$ cat src/rtl/sprite_renderer_scaled.sv
// Draws one SPRITE_W x SPRITE_H 1bpp sprite per frame from a byte-wide ROM, with H/V mirroring and
// integer horizontal scaling. Define SPRITE_COLLISION_EN to add the playfield/collision ports.
module sprite_renderer_scaled #(
    parameter  int SPRITE_W    = 16,
    parameter  int SPRITE_H    = 16,
    parameter  int XSCALE_LOG2 = 0,
    localparam int NB          = SPRITE_W / 8,
    localparam int ROM_AW      = $clog2(SPRITE_H * NB)
) (
    input  logic              clk,
    input  logic              reset,
    input  logic              vstart,
    input  logic              load,
    input  logic              hstart,
    input  logic              hmirror,
    input  logic              vmirror,
    output logic [ROM_AW-1:0] rom_addr,
    input  logic [7:0]        rom_bits,
    output logic              gfx,
    output logic              busy
`ifdef SPRITE_COLLISION_EN
    ,
    input  logic              playfield,
    output logic              collision
`endif
);

    // state       | meaning
    // WAIT_VSTART | idle between sprites, mirror bits latched on vstart
    // WAIT_LOAD   | waiting for the fetch window of the next row
    // SETUP       | present ROM address of the current row byte
    // CAPTURE     | store returned byte into the line buffer
    // WAIT_HSTART | row fetched, waiting for the sprite's left edge
    // DRAW        | shifting pixels out, each repeated 2**XSCALE_LOG2 clocks
    typedef enum logic [2:0] {
        WAIT_VSTART,
        WAIT_LOAD,
        SETUP,
        CAPTURE,
        WAIT_HSTART,
        DRAW
    } state_t;

    localparam int XW = $clog2(SPRITE_W);
    localparam int YW = $clog2(SPRITE_H);
    localparam int BW = (NB > 1) ? $clog2(NB) : 1;
    localparam int SW = (XSCALE_LOG2 > 0) ? XSCALE_LOG2 : 1;

    localparam logic [XW-1:0] XLAST   = XW'(SPRITE_W - 1);
    localparam logic [YW-1:0] YLAST   = YW'(SPRITE_H - 1);
    localparam logic [BW-1:0] BLAST   = BW'(NB - 1);
    localparam logic [SW-1:0] SUB_MAX = SW'((1 << XSCALE_LOG2) - 1);

    state_t              state;
    logic [SPRITE_W-1:0] linebuf;
    logic [XW-1:0]       xcount;
    logic [YW-1:0]       ycount;
    logic [BW-1:0]       bytecnt;
    logic [SW-1:0]       subcnt;
    logic                hm_q;
    logic                vm_q;

    logic [YW-1:0]       row;
    logic [XW-1:0]       pix_idx;
    logic [ROM_AW-1:0]   fetch_addr;

    assign row        = vm_q ? (YLAST - ycount) : ycount;
    assign pix_idx    = hm_q ? (XLAST - xcount) : xcount;
    assign fetch_addr = ROM_AW'(row) * ROM_AW'(NB) + ROM_AW'(bytecnt);
    assign busy       = (state != WAIT_VSTART);

    always_ff @(posedge clk) begin
        if (reset) begin
            state    <= WAIT_VSTART;
            gfx      <= 1'b0;
            rom_addr <= '0;
            linebuf  <= '0;
            xcount   <= '0;
            ycount   <= '0;
            bytecnt  <= '0;
            subcnt   <= '0;
            hm_q     <= 1'b0;
            vm_q     <= 1'b0;
        end else begin
            gfx <= 1'b0;
            case (state)
                WAIT_VSTART: begin
                    ycount <= '0;
                    if (vstart) begin
                        hm_q  <= hmirror;
                        vm_q  <= vmirror;
                        state <= WAIT_LOAD;
                    end
                end
                WAIT_LOAD: begin
                    xcount  <= '0;
                    bytecnt <= '0;
                    subcnt  <= '0;
                    if (load) state <= SETUP;
                end
                SETUP: begin
                    rom_addr <= fetch_addr;
                    state    <= CAPTURE;
                end
                CAPTURE: begin
                    linebuf[8*bytecnt +: 8] <= rom_bits;
                    if (bytecnt == BLAST) begin
                        state <= WAIT_HSTART;
                    end else begin
                        bytecnt <= bytecnt + BW'(1);
                        state   <= SETUP;
                    end
                end
                WAIT_HSTART: begin
                    if (hstart) state <= DRAW;
                end
                DRAW: begin
                    gfx <= linebuf[pix_idx];
                    if (subcnt == SUB_MAX) begin
                        subcnt <= '0;
                        if (xcount == XLAST) begin
                            xcount <= '0;
                            if (ycount == YLAST) begin
                                ycount <= '0;
                                state  <= WAIT_VSTART;
                            end else begin
                                ycount <= ycount + YW'(1);
                                state  <= WAIT_LOAD;
                            end
                        end else begin
                            xcount <= xcount + XW'(1);
                        end
                    end else begin
                        subcnt <= subcnt + SW'(1);
                    end
                end
                default: state <= WAIT_VSTART;
            endcase
        end
    end

`ifdef SPRITE_COLLISION_EN
    // Clear on an accepted vstart takes priority over a same-clock hit.
    always_ff @(posedge clk) begin
        if (reset)
            collision <= 1'b0;
        else if (state == WAIT_VSTART && vstart)
            collision <= 1'b0;
        else if (gfx && playfield)
            collision <= 1'b1;
    end
`endif

endmodule

$ cat config.mk
export PLATFORM = ihp-sg13g2
export DESIGN_NAME = sprite_renderer_scaled
export DESIGN_NICKNAME = d
export VERILOG_FILES = /design/src/rtl/sprite_renderer_scaled.sv
export SDC_FILE = /design/constraint.sdc
export NUM_CORES = 1
export LEC_CHECK = 0
export BUFFER_PORTS_ARGS = -buffer_cell sg13g2_buf_2
export CAP_MARGIN = 0
export CORE_ASPECT_RATIO = 0.7
export CORE_UTILIZATION = 53
export DETAILED_ROUTE_END_ITERATION = 10
export PLACE_DENSITY = 0.82
export SYNTH_ARGS = -nofsm -noshare
export SYNTH_HDL_FRONTEND = slang
export SYNTH_SLANG_ARGS = --single-unit
$ cat constraint.sdc
create_clock -name clk -period 0.9 [get_ports clk]
set_input_delay 0.045 -clock clk [delete_from_list [all_inputs] [get_ports clk]]
set_output_delay 0.045 -clock clk [all_outputs]
set_load 0.005 [all_outputs]
### Word-level counts from Yosys, hierarchy flattened

Cells that the tools add are included.

* register bits after elaboration: 37
* word-level logic and storage cells: 68

* add/subtract/negate cells: 8
* shift operators: 2
* reductions and logical operators: 10
* multiplexer cells: 24
* equality and inequality tests: 12
* order comparisons: 1
* bitwise gates (word level): 1

Operator list (number)
* $neg 4->34: 1
* $shift 8x34->16 const A: 1
* $shiftx 8x34->16: 1
* $mux 4: 7
* $mux 3: 6
* $pmux 3 s6: 1
* $bwmux 16: 1
* $pmux 4 s2: 2
* $ne 2x2->1 const B: 5
* $add 4x1->4 const B: 2
* $eq 4x4->1 const B: 2
* $sub 4x4->4 const A: 2
* $eq 3x2->1 const B: 2
* $eq 3x3->1 const B: 2
* $reduce_bool 2->1: 3
* $add 5x1->5: 1
* $lt 4x5->1 const B: 1
* $reduce_and 5->1: 1
* $bmux 1 s4: 1
* $mux 1: 4
* $pmux 1 s2: 2
* $reduce_and 2->1: 2
* $eq 3x1->1 const B: 1
* $logic_not 3->1: 1
* other kinds (5): 6

### Logic depth before layout (Yosys ltp)

* depth in word-level cells: 5
* gate-level depth with buffers: 6
* gate-level depth less buffers: 5

### Worst setup path before layout

Ideal clock, no wire load.

* path type: flip-flop to flip-flop
* start point: register xcount[2]
* end point: register state[0]
* setup slack: -0.129 ns
* period minus slack after synthesis: 1.029 ns
* cell stages (with the launch flop): 7
* path buffers: 2
* arrival: 0.891 ns
* path through: dfrbpq_1 buf_16 buf_16 nand4_1 nand2b_1 nand4_1 a221oi_1

* word-level cells in the longest chain between the ends: 3

Ends and longest elaborated chain
* start: declaration: RTL line 56 `logic [XW-1:0] xcount;`
* start signal: assignment: RTL line 131 `xcount <= xcount + XW'(1);`
* $eq 4x4->1: RTL line 121 `if (xcount == XLAST) begin`
* $ne 2x2->1 (no line)
* $reduce_and 5->1 (no line)
* end signal: assignment: RTL line 125 `state <= WAIT_VSTART;`
* end signal: assignment: RTL line 128 `state <= WAIT_LOAD;`
* end signal: assignment: RTL line 137 `default: state <= WAIT_VSTART;`
* end: declaration: RTL line 54 `state_t state;`

No other way between the ends.
A chain may end at the register's enable or synchronous reset.

### Worst setup path after layout

* start point: register state[1]
* end point: register ycount[2]

* word-level cells in the longest chain between the ends: 3
* elaborated cells on any way between the ends: 7
* those cells by class: eq/ne (3); mux (1); reduce/logical (3)

Ends and longest elaborated chain
* start signal: assignment: RTL line 74 `state <= WAIT_VSTART;`
* start signal: assignment: RTL line 92 `state <= WAIT_LOAD;`
* start signal: assignment: RTL line 99 `if (load) state <= SETUP;`
* $eq 3x3->1 / $logic_not 3->1 (equally long branches): RTL line 86 `case (state)`
* $ne 2x2->1 (no line) / $reduce_bool 2->1 (equally long branches)
* $reduce_and 3->1 (no line)
* end signal: assignment: RTL line 127 `ycount <= ycount + YW'(1);`
* end: declaration: RTL line 57 `logic [YW-1:0] ycount;`

Several ways; a longest one is shown, not always the timed one.

==> results.tsv <==
metric	value	unit
outcome	complete, but fails checks	
violations	setup timing	
rows	18	
seq_area_frac_synth	46.7	%
cts_made_buffers	9	
clk_latency	0.23	ns
ys.warnings.count	1	
firstDrtPassIters	4	
whs	0.0208	ns
clk_path_buf_depth	2	
max_freq	978	MHz
start_kind	register	
slew_violations	0	
final_common_cell	tiehi	
vias_per_cell	6.28	
worst_ir_drop_vdd	0.0112	V
synthCells	219	
rsz0062_at_grt	yes	
setup_slack	-0.123	ns
initial_utilization	55.3	%
gp_congestion	0.459	
io_pins	22	
p_sw_share	25.5	%
tritoncts	built	
clockRootBuffer	buf_4	
grt.overflow.total	0	
instances_no_fill	334	
drv_cap	0	
power_density	930	nW/um^2
well_tap_count	0	
grtUsagemetal2	18.6	%
grt_use_metal4	0.0662	%
p_clk_share	17.1	%
hold_path_class	in2reg	
wl	9010	um
p_switching	1.21	mW
min_period	1.02	ns
fp.dieW	136	um
drtIter0Drc	115	
busiest_layer	Metal2	
finalNetCount	344	
core_area	6830	um^2
crit_type	reg2reg	
p_comb_share	30.2	%
syn-cell-area	3780	um^2
skew	0.00877	ns
antennaDiodeCount	0	
dp_worst_setup_slack	-0.122	ns
drc	0	
dieArea	14400	um^2
tightest_slew	0.218	ns
cp.required	0.99	ns
drv_fanout	0	
cp_max_fo	6	
cell_internal_pwr	3.53	mW
place_hpwl	5450	um
grt_start_max_net_pins	9	
ff2ff_setup_slack	-0.12	ns
areaGrowthSynthToFinish	35.1	%
syn_area_per_cell	17.2	um^2
wl_per_cell	27.0	um
grt_pass1_wl	12200	um
antenna_found_initial	0	
vias	2099	
ctsHtreeMaxLevel	3	
first_global_vias	1963	
synth.distinct_cells	30	
synth_seq_cells	36	
layout_common_cells	tiehi (36), dfrbpq_1 (30), buf_1 (28), buf_2 (28), o21ai_1 (24)	
ant_nets	0	
finalSetupTns	-1.42	ns
cts.sink_count	36	
relSlewSlack	91.3	%
arrival	1.11	ns
finalCritPeriodShare	114	%
clk_pin_slew	0.05	ns
leakagePower	147	nW
dp.cells	302	
power	4.75	mW
io_buffer_count	21	
groute.usage.overall	7.74	%
crit_path_end_kind	register	
p_seq_share	52.7	%
drive_above_1_share	27.5	%
setup_viol_count_final	29	
die_y	106	um
hold_viol	0	
gr-usage-metal3	12.9	%
registers in the layout, summed over array words and instances (netlist names):
signal	flops
linebuf	16
xcount	4
state	3
vm_q	1
ycount	4
gfx	1
bytecnt	1
hm_q	1
rom_addr	5
cell usage after synthesis:
| cell type | number | share of area (%) |
|---|---|---|
| nand3b_1 | 2 | 0.67 |
| a21oi_1 | 27 | 6.5 |
| mux2_1 | 2 | 0.96 |
| and3_1 | 3 | 1.0 |
| inv_1 | 4 | 0.58 |
| o21ai_1 | 24 | 5.8 |
| nor3_1 | 15 | 3.6 |
| mux4_1 | 8 | 8.1 |
| or3_2 | 1 | 0.38 |
| nand2b_1 | 8 | 1.9 |
| nand4_1 | 2 | 0.58 |
| nor2_2 | 2 | 0.58 |
| a22oi_1 | 1 | 0.29 |
| and2_1 | 2 | 0.48 |
| or3_1 | 2 | 0.67 |
| buf_16 | 2 | 2.4 |
| buf_1 | 8 | 1.5 |
| mux2_2 | 4 | 2.1 |
| nor2b_1 | 5 | 1.2 |
| a21o_1 | 1 | 0.34 |
| a221oi_1 | 2 | 0.77 |
| dfrbpq_1 | 36 | 47 |
| tiehi | 1 | 0.19 |
| nor2_1 | 16 | 3.1 |
| nand3_1 | 4 | 0.96 |
| buf_2 | 4 | 0.96 |
| nand2_1 | 27 | 5.2 |
| xor2_1 | 4 | 1.5 |
| xnor2_1 | 1 | 0.38 |
| buf_8 | 1 | 0.62 |
power by group through the flow:
stage	registers [mW]	logic, mW	clock network (mW)
global placement	2.49	1.06	0
CTS	2.49	1.20	0.810
detailed placement	2.50	1.09	0
finish	2.50	1.43	0.811
floorplan	2.46	0.714	0
global route	2.51	1.54	0.906
area by class of cell:
| type | count | area (um^2) |
|---|---|---|
| clock buffer | 12 | 152 |
| sequential | 36 | 1770 |
| tie | 36 | 261 |
| fill | 272 | 1720 |
| clock inverter | 4 | 21.8 |
| timing repair buffer | 79 | 983 |
| inverter | 4 | 23.6 |
| multi-input combinational | 163 | 1890 |
critical path, cell delays in order, from the launching register on:
cell      delay (ns)
dfrbpq_2        0.22
nand3b_1        0.18
buf_4           0.13
buf_1           0.08
nand2b_1        0.09
and3_1          0.09
nor3_1          0.09
final timing paths:
check / from / endpoint / cells after the start
setup / recovery: state[1] / ycount[2] / 6
hold reg to reg: rom_addr[0] / rom_addr[0] / 2
setup reg to reg: state[1] / ycount[2] / 6
hold / removal: reset / ycount[0] / 2
layer usage:
metal | vias up | routed length (um)
Metal5 | - | 0
Metal4 | 0 | 549
Metal3 | 102 | 3900
Metal2 | 998 | 4560
Metal1 | 999 | -
per-stage QoR:
stage,utilization (%),cell area [um^2]
floorplan,-,4060
global placement,65.2,4450
detailed placement,65.2,4450
CTS,71.0,4850
global route,74.8,5100
finish,74.8,5100
what timing repair did:
item | 4_1_cts | 5_1_grt
hold endpoints to repair | 12 | 1
setup buffers | 2 | 4
resized for setup | 12 | 36
hold buffers | 9 | 1
endpoints found under the setup margin | 30 | 35
pin swaps | 6 | 25
cells by family (layout without fill, tap and decap cells):
logic type             Yosys count  in the layout  share of synthesized area [%]
AND/OR/NAND/NOR                 89             89                           20.3
buffers and inverters           19             99                           6.10
other                            1             36                          0.192
flip-flops                      36             36                           46.7
XOR/XNOR                         5              5                           1.92
AO/OA/AOI/OAI                   55             55                           13.6
multiplexers                    14             14                           11.1
Power figures use the tool's default switching activity.
